[src/rtl/mem_port_arbiter_pkg.sv]
// Shared definitions for the unified I/D memory port: FSM encoding and handshake widths,
// kept here so the hazard unit and the memory model agree with the arbiter.
package mem_port_arbiter_pkg;

  localparam int MEM_DATA_W = 32;
  localparam int MEM_ADDR_W = 32;

  typedef enum logic [1:0] {
    IDLE   = 2'b00,
    BUSY_D = 2'b01,
    BUSY_I = 2'b10
  } arb_state_t;

endpackage

[src/rtl/mem_port_arbiter.sv]
// Arbitrates the single-ported unified memory between fetch (F) and memory stage (M),
// data first, and raises the per-stage stall requests consumed by the hazard unit.
module mem_port_arbiter
  import mem_port_arbiter_pkg::*;
#(
  parameter int DATA_W = MEM_DATA_W,
  parameter int ADDR_W = MEM_ADDR_W
) (
  input  logic              clk,
  input  logic              rst,
  input  logic              InstrReqF,
  input  logic [ADDR_W-1:0] PCF,
  input  logic              MemReqM,
  input  logic              MemWriteM,
  input  logic [ADDR_W-1:0] ALUOutM,
  input  logic [DATA_W-1:0] WriteDataM,
  output logic [DATA_W-1:0] InstrF,
  output logic              InstrValidF,
  output logic [DATA_W-1:0] ReadDataM,
  output logic              MemDoneM,
  output logic              StallIF,
  output logic              StallMEM,
  output logic              mem_req,
  output logic              mem_we,
  output logic [ADDR_W-1:0] mem_addr,
  output logic [DATA_W-1:0] mem_wdata,
  input  logic [DATA_W-1:0] mem_rdata,
  input  logic              mem_ack
);

  arb_state_t state;

  // A requester whose done/valid pulse is high has not advanced its stage yet,
  // so it is neither stalled nor re-granted this cycle.
  assign StallIF  = InstrReqF & ~InstrValidF;
  assign StallMEM = MemReqM & ~MemDoneM;

  always_ff @(posedge clk) begin
    if (rst) begin
      state       <= IDLE;
      mem_req     <= 1'b0;
      mem_we      <= 1'b0;
      mem_addr    <= '0;
      mem_wdata   <= '0;
      InstrF      <= '0;
      ReadDataM   <= '0;
      InstrValidF <= 1'b0;
      MemDoneM    <= 1'b0;
    end else begin
      InstrValidF <= 1'b0;
      MemDoneM    <= 1'b0;
      case (state)
        IDLE: begin
          if (StallMEM) begin
            state     <= BUSY_D;
            mem_req   <= 1'b1;
            mem_we    <= MemWriteM;
            mem_addr  <= ALUOutM;
            mem_wdata <= WriteDataM;
          end else if (StallIF) begin
            state    <= BUSY_I;
            mem_req  <= 1'b1;
            mem_we   <= 1'b0;
            mem_addr <= PCF;
          end else begin
            mem_req <= 1'b0;
          end
        end
        BUSY_D: begin
          if (mem_ack) begin
            if (!mem_we) ReadDataM <= mem_rdata;
            MemDoneM <= 1'b1;
            mem_req  <= 1'b0;
            state    <= IDLE;
          end
        end
        BUSY_I: begin
          if (mem_ack) begin
            // A redirect during the access drops the stale instruction; fetch re-arbitrates.
            if (PCF == mem_addr) begin
              InstrF      <= mem_rdata;
              InstrValidF <= 1'b1;
            end
            mem_req <= 1'b0;
            state   <= IDLE;
          end
        end
        default: begin
          mem_req <= 1'b0;
          state   <= IDLE;
        end
      endcase
    end
  end

endmodule

[config.mk]
export PLATFORM = asap7
export DESIGN_NAME = mem_port_arbiter
export DESIGN_NICKNAME = d
export VERILOG_FILES = /design/src/rtl/mem_port_arbiter_pkg.sv /design/src/rtl/mem_port_arbiter.sv
export SDC_FILE = /design/constraint.sdc
export NUM_CORES = 1
export LEC_CHECK = 0
export CAP_MARGIN = 0
export CORE_MARGIN = 1
export CORE_UTILIZATION = 25
export CORNER = TC
export CTS_CLUSTER_SIZE = 20
export DETAILED_ROUTE_END_ITERATION = 8
export DONT_BUFFER_PORTS = 1
export PLACE_DENSITY = 0.42
export SLEW_MARGIN = 40
export SYNTH_ARGS = -nofsm -noshare
export SYNTH_HDL_FRONTEND = slang
export SYNTH_SLANG_ARGS = --single-unit
[constraint.sdc]
# times in ps, capacitances in fF
create_clock -name clk -period 330 [get_ports clk]
set_clock_uncertainty 15 [all_clocks]
set_input_delay 33 -clock clk [delete_from_list [all_inputs] [get_ports clk]]
set_output_delay 33 -clock clk [all_outputs]
set_load 3 [all_outputs]
======== Word-level counts from Yosys, hierarchy flattened ========
Index checks and enable logic that the tools add are counted.
W data, S select, Z words.
cells by class
  multiplexer cells ....................... 14
  reduce and logical (&&, ||, !) cells .... 10
  equal/unequal tests ..................... 5
  shift-type cells ........................ 0
  $add $sub $neg .......................... 0
  multiply operators ...................... 0
  divide/modulo/power cells ............... 0
  bitwise operators ....................... 8
  order comparisons ....................... 0
operator list
  kind                  count
  $mux W32              2
  $eq A32 B32 Y1        1
  $mux W1               7
  $mux W2               3
  $not A1 Y1            6
  $reduce_and A2 Y1     3
  $reduce_and A3 Y1     2
  $pmux W2 S2           1
  $reduce_or A2 Y1      2
  $ne A3 B3 Y1 const B  1
  $reduce_or A3 Y1      1
  $and A1 B1 Y1         2
  $eq A2 B1 Y1 const B  1
  $eq A2 B2 Y1 const B  1
  $logic_not A2 Y1      1
  $ne A2 B1 Y1 const B  1
  $pmux W1 S2           1
  $reduce_bool A2 Y1    1
storage, ports and cells
  memories kept ........................... 0
  memory bits (read-only) ................. 0
  memory bits (writable) .................. 0
  register bits ........................... 134
  bits in latches ......................... 0
  output and inout bits ................... 134

======== Logic depth before layout (Yosys ltp) ========
Gate-level depths: netlist of run 1.
  depth after elaboration ................. 5
  mapped depth ............................ 8
  mapped depth without buffers ............ 6

======== Worst setup path after synthesis of run 1 ========
OpenSTA, ideal clock, no wires.
  kind .................................... register to register
  from .................................... reg state[0]
  to ...................................... reg InstrF[0]
  path buffers ............................ 1
  data arrival time ....................... 279.6 ps
  stages on the path, launching flop included .. 7
  setup slack ............................. 29.7 ps
  clock period less this slack ............ 300.3 ps
  setup time .............................. 5.7 ps
  data required time ...................... 309.3 ps
  path through ............................ DFFHQNx1 > INVx1 > OR5x1 > OR3x2 > OR4x2 > BUFx6f > AO21x2
between the ends
  word-level cells in the longest chain between the ends .. 2
ends and longest elaborated chain
  what                         RTL line                source
  start, declared              mem_port_arbiter.sv:31  arb_state_t state;
  start signal, assigned       mem_port_arbiter.sv:40  state <= IDLE;
  start signal, assigned       mem_port_arbiter.sv:55  state <= BUSY_D;
  start signal, assigned       mem_port_arbiter.sv:61  state <= BUSY_I;
  $eq A2 B2 Y1                 mem_port_arbiter.sv:52  case (state)
  $reduce_and A3 Y1 (no line)  -
  end signal, assigned         mem_port_arbiter.sv:81  InstrF <= mem_rdata;
  end, declared                mem_port_arbiter.sv:17  output logic [DATA_W-1:0] InstrF,
Every way passes these cells.
A chain may end at the register's enable or synchronous reset.

======== Worst setup path in the final report of run 1 ========
  from .................................... reg mem_addr[25]
  to ...................................... reg InstrF[15]
between the ends
  word-level cells in the longest chain between the ends .. 2
ends and longest elaborated chain
  what                         RTL line                source
  start, declared              mem_port_arbiter.sv:25  output logic [ADDR_W-1:0] mem_addr,
  start signal, assigned       mem_port_arbiter.sv:58  mem_addr <= ALUOutM;
  $eq A32 B32 Y1               mem_port_arbiter.sv:80  if (PCF == mem_addr) begin
  $reduce_and A3 Y1 (no line)  -
Every way passes these cells.

==> flow_summary.ini, run 1 <==
[die]
io_pins = 268
coreArea_um2 = 392
initial_core_util_pct = 25.4
fp.dieH_um = 21.9
fp.dieW_um = 21.9
rows = 73
die-area_um2 = 481

[clock_network]
cts_tree = done
cts-root-buf = BUFx4
numCtsBuffers = 17
cts_max_level = 4
clockBufferDepth = 2
clk_pin_slew_ps = 15
insertion_delay_ps = 87
cts.sinks = 134

[sta]
hold_viol_final = 0
finalSetupViolations = 0
hold-worst-slack_ps = 5.11
setup-tns-final_ps = 0
final_max_slew_viol_count = 0
post-route-min-period_ps = 318
fin_crit_sh_pct = 96.5
rsz0062_at_grt = no
setup_slack_ps = 11.5
fmax_mhz = 3140
tightest_slew_ps = 146
slew-limit-headroom_pct = 54.4

[detailed_routing]
vias = 8815
m3_length_mm = 1.44
m4_length_um = 346
wl_m2_mm = 1.33
avgViaCountPerCell = 6.79
wl_mm = 3.28
wire_per_inst_um = 2.53
drtAntennaViolNets = 0
drt-initial-drc-count = 184
dr.pass1.iters = 4
drc = 0

[synthesis]
synth_top_area_share_pct = 39.3
ys_ff_latch = 134
synthesis.area_um2 = 99.4
synth_area_per_cell_um2 = 0.121
synth.distinct_cells = 28
synth_area_leaders = DFFHQNx1 39%, OA211x2 11%, INVx1 6.0%, BUFx2 4.5%, AND2x2 4.1%
synth_area_leader_cell = DFFHQNx1
synth_warnings = 1
seq_area_frac_synth_pct = 39.3
synthCells = 824
syn_nets = 958

[final_layout]
stdcell_area_um2 = 132
antenna_cells = 0
mostFrequentLayoutCells = 339 x BUFx2, 135 x INVx1, 134 x DFFHQNx1
syn_to_final_growth_pct = 33.0
layout.nets = 1274
final_layout_size_suffix_gt1_share_pct = 54.5
layout_commonest_cell = BUFx2
fillers = 1929

[placement]
hpwlAfterDp_mm = 2.16
dpl_cell_area_um2 = 101
numPortBuffers = 0
place_worst_setup_slack_ps = 14.4
place_congestion = 0.554

[pwr]
power.density_nw_per_um2 = 11200
p_leak_nw = 122
finalPower_w = 0.00148
ir_drop_mv = 3.36

[worst_setup_path]
criticalPathCategory = reg2reg
cp.required_ps = 396
end_kind = register
cp-start-kind = register
worstPathArrival_ps = 384
crit_fanout = 31
rr_startpoint = mem_addr[25]
critPathLaunch = mem_addr[25]

[min_path]
hp-start = PCF[4]
hp-class = in2reg

[grt]
grt_max_degree = 66
grtUsageTotal_pct = 7.82
grt_pass1_vias = 7564
grt_first_pass_wirelength_mm = 4.61
grt_overflow = 0

[status]
status = finished, final reports clean

[flow_run]
maxCapViolCount = 0
[cells by family (layout without fill, tap and decap cells)]
| group | after synthesis | count (layout) | share of synthesized area (%) |
|---|---|---|---|
| DFF | 134 | 134 | 39.3 |
| and+or+nand+nor | 299 | 299 | 28.0 |
| AOI/OAI and AO/OA | 168 | 168 | 18.4 |
| buffers and inverters | 204 | 533 | 11.2 |
| xor gates and xnor gates | 19 | 19 | 3.06 |
[path summary, 6_finish.rpt]
| check | to | slack, ps | depth (start not counted) |
|---|---|---|---|
| worst max-delay path | InstrF[15] | 12 | 6 |
| worst min-delay path | InstrValidF | 5 | 5 |
| worst max register to register | InstrF[15] | 12 | 6 |
| worst min register to register | InstrF[30] | 60 | 2 |
[layout make-up]
type	instances	area, um2	area share [%]
Tap cell	146	4.26	3.22
Clock buffer	27	5.72	4.32
Clock inverter	5	0.467	0.353
Timing Repair Buffer	364	27.5	20.8
Sequential cell	134	39.1	29.5
Multi-Input combinational cell	486	49.2	37.2
Inverter	137	6.04	4.56
[metrics by stage]
| stage | util [%] | std cells |
|---|---|---|
| 6_report | 33.8 | 1299 |
| 5_1_grt | 33.8 | 1299 |
| 4_1_cts | 31.0 | 1152 |
| 3_5_place_dp | 25.8 | 927 |
| 3_3_place_gp | 25.8 | 927 |
| 2_1_floorplan | - | 824 |
[critical path: stages, from the launching register on]
cell and delay, ps:
DFFHQNx1 60, AND2x2 29, OR5x1 55, OR3x2 37, OR4x2 44, BUFx10 32
AO21x2 32
[cell usage after synthesis]
cell,count
NOR2x1,45
AOI21x1,1
NOR3x1,4
INVx2,1
AND3x1,34
OR3x1,44
AO21x2,30
OR3x2,1
OR4x2,1
AO32x1,1
NAND2x2,1
OR5x1,6
NAND2x1,34
INVx1,136
OAI22x1,2
DFFHQNx1,134
BUFx6f,3
AND4x1,2
BUFx3,2
OA211x2,96
AO22x1,4
AND2x2,47
AND5x1,32
OR2x2,35
XNOR2x2,19
BUFx2,62
AO21x1,34
OR4x1,13
[metal layers]
layer / share of wire [%] / vias to the layer above / global-route usage (%)
M1: - / 3412 / -
M2: 40 / 4672 / 17.6
M3: 44 / 560 / 13.8
M4: 11 / 169 / 4.20
M5: 5.1 / 2 / 3.16
M6: 0 / 0 / 0
M7: 0 / - / 0
[flip-flops by register name (all words and copies together), names as in the netlist]
register,cells
state,2
MemDoneM,1
mem_addr,32
InstrValidF,1
ReadDataM,32
mem_req,1
mem_we,1
mem_wdata,32
InstrF,32
[report_power, final]
group | internal [W] | total [W] | switching (W)
registers | 0.000533 | 0.000554 | 0.0000206
logic | 0.000183 | 0.000349 | 0.000166
clock network | 0.000368 | 0.000581 | 0.000214
total | 0.00108 | 0.00148 | 0.000401
[timing repair]
item                                    4_1_cts  5_1_grt
hold endpoints to repair                    134       49
gates resized for setup                       0        1
endpoints found under the setup margin        0       11
hold buffers                                193      147
setup buffers                                 0        1
Power figures use the tool's default switching activity.
==> run 2: changes to the inputs <==
Settings changed: ABC_AREA set to 1.
==> run 2 against run 1 <==
Against the previous run: area after synthesis fell by 0.29%; maximum frequency rose by 1.7%; synthesized cell count is 2.5% lower; die area is 0.27% lower; worst setup slack better by 5.3 ps; core utilization up 1.6 points; sequential power is 1% lower; largest power group unchanged.
==> flow_summary.ini, run 2 <==
[worst_setup_path]
slowest_delay_ps = 57
crit_fanout = 38
r2r_setup_slack_ps = 17
cp-start-kind = register
cp_cell_sequence = XOR2x2 > NAND2x1 > NOR2x1 > NAND2x1 > NOR2x2 > NAND3x2 > BUFx10 > OAI21x1 > BUFx2 > NOR2x2 > BUFx2
critPathBufInv = 3
end_kind = register
cp.required_ps = 388
cpMaxStageDelayCell = DFFHQNx1
worstPathArrival_ps = 371
cp_top_family = simple AND/OR/NAND/NOR gates
criticalPathCategory = reg2reg
path_depth = 11
r2r_cells = 11

[sta]
hold_viol_final = 0
rsz0062_at_grt = yes
fmax_mhz = 3190
post-route-min-period_ps = 313
setup_slack_ps = 16.9
hold-worst-slack_ps = 5.76
slew-limit-headroom_pct = 62.9
fin_crit_sh_pct = 94.9
finalSetupViolations = 0
final_max_slew_viol_count = 0
tightest_slew_ps = 119

[detailed_routing]
avgViaCountPerCell = 5.90
wire_per_inst_um = 2.01
drt-initial-drc-count = 145
drc = 0
vias = 8105
drtAntennaViolNets = 0
dr.pass1.iters = 4
wl_mm = 2.76

[synthesis]
synth_common_cells = 177 x INVx1, 134 x DFFHQNx1, 130 x OA21x2
synth_top_area_share_pct = 39.4
seq_area_frac_synth_pct = 39.4
synth_area_leader_cell = DFFHQNx1
synthCells = 803
synth_area_per_cell_um2 = 0.123
ys_ff_latch = 134
synth.distinct_cells = 26
synth_warnings = 1
synthesis.area_um2 = 99.1
async_reset_ff_share_pct = 0
synth_area_leaders = DFFHQNx1 39%, OA21x2 13%, INVx1 7.8%, AND2x2 5.6%, NOR2x2 4.7%
yosysMostFrequentCell = INVx1
postSynth.topFlopCell = DFFHQNx1
syn_nets = 937

[final_layout]
mostFrequentLayoutCells = 422 x BUFx2, 176 x INVx1, 134 x DFFHQNx1
layout_commonest_cell = BUFx2
syn_to_final_growth_pct = 39.7
antenna_cells = 0
instances_no_fill = 1373
final_layout_size_suffix_gt1_share_pct = 62.9
stdcell_area_um2 = 138
seq_area_um2 = 39.1
multi_input_area_um2 = 48.3
fillers = 1939
layout.nets = 1350

[pwr]
power.density_nw_per_um2 = 10800
ir_drop_mv = 3.15
comb_power_share_pct = 24.7
p_leak_nw = 129
p_seq_share_pct = 36.7
power_switching_w = 0.000401
clkPwrFrac_pct = 38.6
switching_share_pct = 26.9
intPower_w = 0.00109

[die]
die-area_um2 = 480
io_pins = 268
rows = 73
initial_core_util_pct = 25.3
fp.dieH_um = 21.9
coreArea_um2 = 392
fp.dieW_um = 21.9

[placement]
dpl_cell_area_um2 = 101
hpwlAfterDp_mm = 1.85
dpl.cell_count = 919
place_congestion = 0.529
numPortBuffers = 0
place_worst_setup_slack_ps = 29.8

[clock_network]
clk_pin_slew_ps = 17
cts-root-buf = BUFx4
numCtsBuffers = 17
cts_resized = 0
cts_max_level = 4
clockBufferDepth = 2
cts.sinks = 134
insertion_delay_ps = 87
cts_tree = done

[flow_run]
maxCapViolCount = 0

[min_path]
hp-class = in2reg
hold_depth = 5

[grt]
grt_first_pass_wirelength_mm = 3.84
grt_pass1_vias = 7057
grt_max_degree = 44
grtUsageTotal_pct = 6.55
grt_overflow = 0

[status]
status = finished, final reports clean
==> run 2: cell types whose count changed in the layout (fill, tap and decap cells not counted), sizes merged, moves of 32 or more <==
cell   previous run  this run
OA21              0       130
AND5             32         0
AO21             64        32
OA211            96        33
OR2              35         0
INV             142       184
OR3              45         1
BUF             391       463
OAI21             0        32
==> run 2: layout make-up <==
type                       instances  share of cell area [%]
clock buffer                      24                    4.01
clock inverter                     6                   0.390
inverter                         178                    5.66
multi-input combinational        446                    34.9
sequential                       134                    28.2
tap                              146                    3.08
timing repair buffer             439                    23.7
==> run 2: metal layers <==
metal / global-route usage (%) / wire length [um] / vias to the layer above
M1: - / - / 3311
M5: 3.16 / 165 / 0
M7: 0 / 0 / -
M2: 13.2 / 1060 / 4186
M3: 11.8 / 1230 / 449
M6: 0 / 0 / 0
M4: 4.22 / 308 / 159
==> run 2: worst paths after layout <==
| kind | from | end |
|---|---|---|
| worst max-delay path | mem_addr[6] | InstrF[10] |
| worst min-delay path | PCF[5] | mem_addr[5] |
| worst max register to register | mem_addr[6] | InstrF[10] |
| worst min register to register | InstrF[18] | InstrF[18] |
==> run 2: kinds of logic after synthesis <==
| group | share of synthesized area [%] |
|---|---|
| AND/OR/NAND/NOR | 19.5 |
| AO/OA/AOI/OAI | 24.1 |
| flip-flops | 39.4 |
| buffers and inverters | 11.8 |
| XOR/XNOR | 5.18 |
==> run 2: worst register-to-register path, stage by stage, from the launching register on <==
cell	delay (ps)
DFFHQNx1	57
XOR2x2	35
NAND2x1	15
NOR2x1	14
NAND2x1	20
NOR2x2	16
NAND3x2	18
BUFx10	32
OAI21x1	25
BUFx2	26
NOR2x2	9
BUFx2	17
==> run 2: timing repair <==
item,4_1_cts,5_1_grt
endpoints found under the setup margin,0,8
hold endpoints to repair,134,131
setup buffers,0,2
hold buffers,192,230
==> run 2: stage by stage <==
stage | utilization, % | setup TNS (ps) | power [W]
after floorplan | - | 0 | 0.000796
after global placement | 25.9 | 0 | 0.000822
after detailed placement | 25.9 | 0 | 0.000822
after CTS | 31.0 | 0 | 0.00145
after global routing | 35.3 | -0.949 | 0.00154
final | 35.3 | 0 | 0.00149
==> run 2: power by group through the flow <==
stage | clock network, W | registers [W] | logic (W)
2_1_floorplan | 0 | 0.000560 | 0.000236
3_3_place_gp | 0 | 0.000561 | 0.000260
3_5_place_dp | 0 | 0.000561 | 0.000261
4_1_cts | 0.000588 | 0.000546 | 0.000313
5_1_grt | 0.000603 | 0.000547 | 0.000387
6_report | 0.000575 | 0.000547 | 0.000368
==> run 3: changes to the inputs <==
==> constraint.sdc (replaced) <==
# times in ps, capacitances in fF
create_clock -name clk -period 330 [get_ports clk]
set_clock_uncertainty 15 [all_clocks]
set_input_delay 49.5 -clock clk [delete_from_list [all_inputs] [get_ports clk]]
set_output_delay 49.5 -clock clk [all_outputs]
set_load 3 [all_outputs]
==> run 3 against run 2 <==
Against the previous run: via count decreased by 3.5%; sequential share of layout area increased by 0.89 points; cell count decreased by 4.3%; combinational power decreased by 6.3%; power decreased by 1.3%; critical path type unchanged; largest power group unchanged; highest routed layer unchanged.
==> flow_summary.ini, run 3 (synthesized netlist as in run 2, its figures left out) <==
[die]
coreArea_um2 = 392
fp.dieH_um = 21.9
initial_core_util_pct = 25.3
io_pins = 268
fp.dieW_um = 21.9
rows = 73
die-area_um2 = 480

[worst_setup_path]
criticalPathCategory = reg2reg
crit_path_end = InstrF[2]
r2r_cells = 11
cp_cell_sequence = INVx2 > NAND3x1 > NOR3x1 > NAND2x1 > NOR2x2 > NAND3x2 > BUFx10 > OAI21x1 > BUFx2 > NOR2x2 > BUFx2
critPathLaunch = state[1]
end_kind = register
cpMaxStageDelayCell = DFFHQNx1
worstPathArrival_ps = 374
slowest_delay_ps = 65
r2r_setup_slack_ps = 14
cp-start-kind = register
cp.required_ps = 388
crit_fanout = 29
rr_startpoint = state[1]
r2r-end = InstrF[2]

[detailed_routing]
wl_m2_mm = 1.05
drt-initial-drc-count = 141
avgViaCountPerCell = 5.96
wire_per_inst_um = 2.06
m4_length_um = 308
vias = 7825
drc = 0
wl_mm = 2.71
drtAntennaViolNets = 0
dr.pass1.iters = 4
m3_length_mm = 1.18

[flow_run]
maxCapViolCount = 0

[pwr]
p_seq_share_pct = 37.1
comb_power_share_pct = 23.5
intPower_w = 0.00107
switching_share_pct = 27.1
finalPower_w = 0.00147
ir_drop_mv = 2.99
power_switching_w = 0.000399
clkPwrFrac_pct = 39.4
power.density_nw_per_um2 = 11000
p_leak_nw = 125

[placement]
numPortBuffers = 0
place_congestion = 0.530
hpwlAfterDp_mm = 1.88
place_worst_setup_slack_ps = 33.1
dpl_cell_area_um2 = 101

[sta]
slew-limit-headroom_pct = 62.9
fmax_mhz = 3170
tightest_slew_ps = 119
fin_crit_sh_pct = 95.7
hold-worst-slack_ps = 8.84
setup_slack_ps = 14.2
finalSetupViolations = 0
final_max_slew_viol_count = 0
hold_viol_final = 0
rsz0062_at_grt = yes
post-route-min-period_ps = 316

[clock_network]
cts-root-buf = BUFx4
cts.sinks = 134
numCtsBuffers = 17
insertion_delay_ps = 89
cts_tree = done
clockBufferDepth = 2
clk_pin_slew_ps = 15
cts_max_level = 4

[grt]
grt_pass1_vias = 6981
grt_overflow = 0
grt_max_degree = 51
grtUsageTotal_pct = 6.64
grt_first_pass_wirelength_mm = 3.89

[final_layout]
antenna_cells = 0
layout.nets = 1289
layout_commonest_cell = BUFx2
final_core_util_pct = 34.3
stdcell_area_um2 = 134
final_layout_size_suffix_gt1_share_pct = 61.0
mostFrequentLayoutCells = 361 x BUFx2, 176 x INVx1, 134 x DFFHQNx1
syn_to_final_growth_pct = 35.4

[status]
status = finished, final reports clean

[min_path]
hp-class = in2reg
hp-start = mem_ack
==> run 3: changes by cell type in the layout (fill, tap and decap cells not counted), sizes merged <==
cell | previous run | this run
INV | 184 | 183
BUF | 463 | 405
==> run 3: per-stage QoR <==
stage | cells | setup TNS [ps]
final | 1314 | 0
after global routing | 1314 | -75.1
after CTS | 1144 | 0
after detailed placement | 920 | 0
after global placement | 920 | 0
after floorplan | 803 | 0
==> run 3: metal layers <==
metal  up-vias  share of wire, %  global-route usage [%]
M4         152                11                    4.25
M6           0                 0                       0
M5           0               6.3                    3.30
M2        4053                39                    13.7
M1        3191                 -                       -
M7           -                 0                       0
M3         429                44                    11.7
==> run 3: power by group through the flow <==
stage          Combinational, W  Sequential [W]  Clock, W
4_1_cts                0.000305        0.000546  0.000591
3_3_place_gp           0.000261        0.000561         0
5_1_grt                0.000364        0.000547  0.000609
6_report               0.000345        0.000546  0.000579
2_1_floorplan          0.000236        0.000560         0
3_5_place_dp           0.000260        0.000561         0
==> run 3: critical path: cells and delay by family, from the launching register on <==
family                 cells  cell delay (ps)
AOI/OAI and AO/OA          1               14
buffers and inverters      4               93
DFF                        1               65
and+or+nand+nor            6              105
==> run 3: cell type report <==
class,instances,area [um2]
Tap cell,146,4.26
Fill cell,1950,257
Inverter,178,7.83
Clock inverter,5,0.481
Sequential cell,134,39.1
Clock buffer,27,5.67
Multi-Input combinational cell,446,48.3
Timing Repair Buffer,378,28.5
==> run 3: worst min-delay path by stage <==
| stage | endpoint | slack (ps) | cells past startpoint |
|---|---|---|---|
| 3_5_place_dp | MemDoneM | 40 | 1 |
| 3_3_place_gp | MemDoneM | 41 | 1 |
| 6_report | MemDoneM | 9 | 4 |
| 4_1_cts | mem_addr[15] | -33 | 2 |
| 2_1_floorplan | MemDoneM | 37 | 1 |
| 5_1_grt | MemDoneM | 0.2 | 4 |
==> run 3: what timing repair did <==
item                       CTS  global route
setup endpoints to repair    0            25
hold endpoints to repair   134           119
gates resized for setup      0             7
hold buffers               192           170
setup buffers                0             0
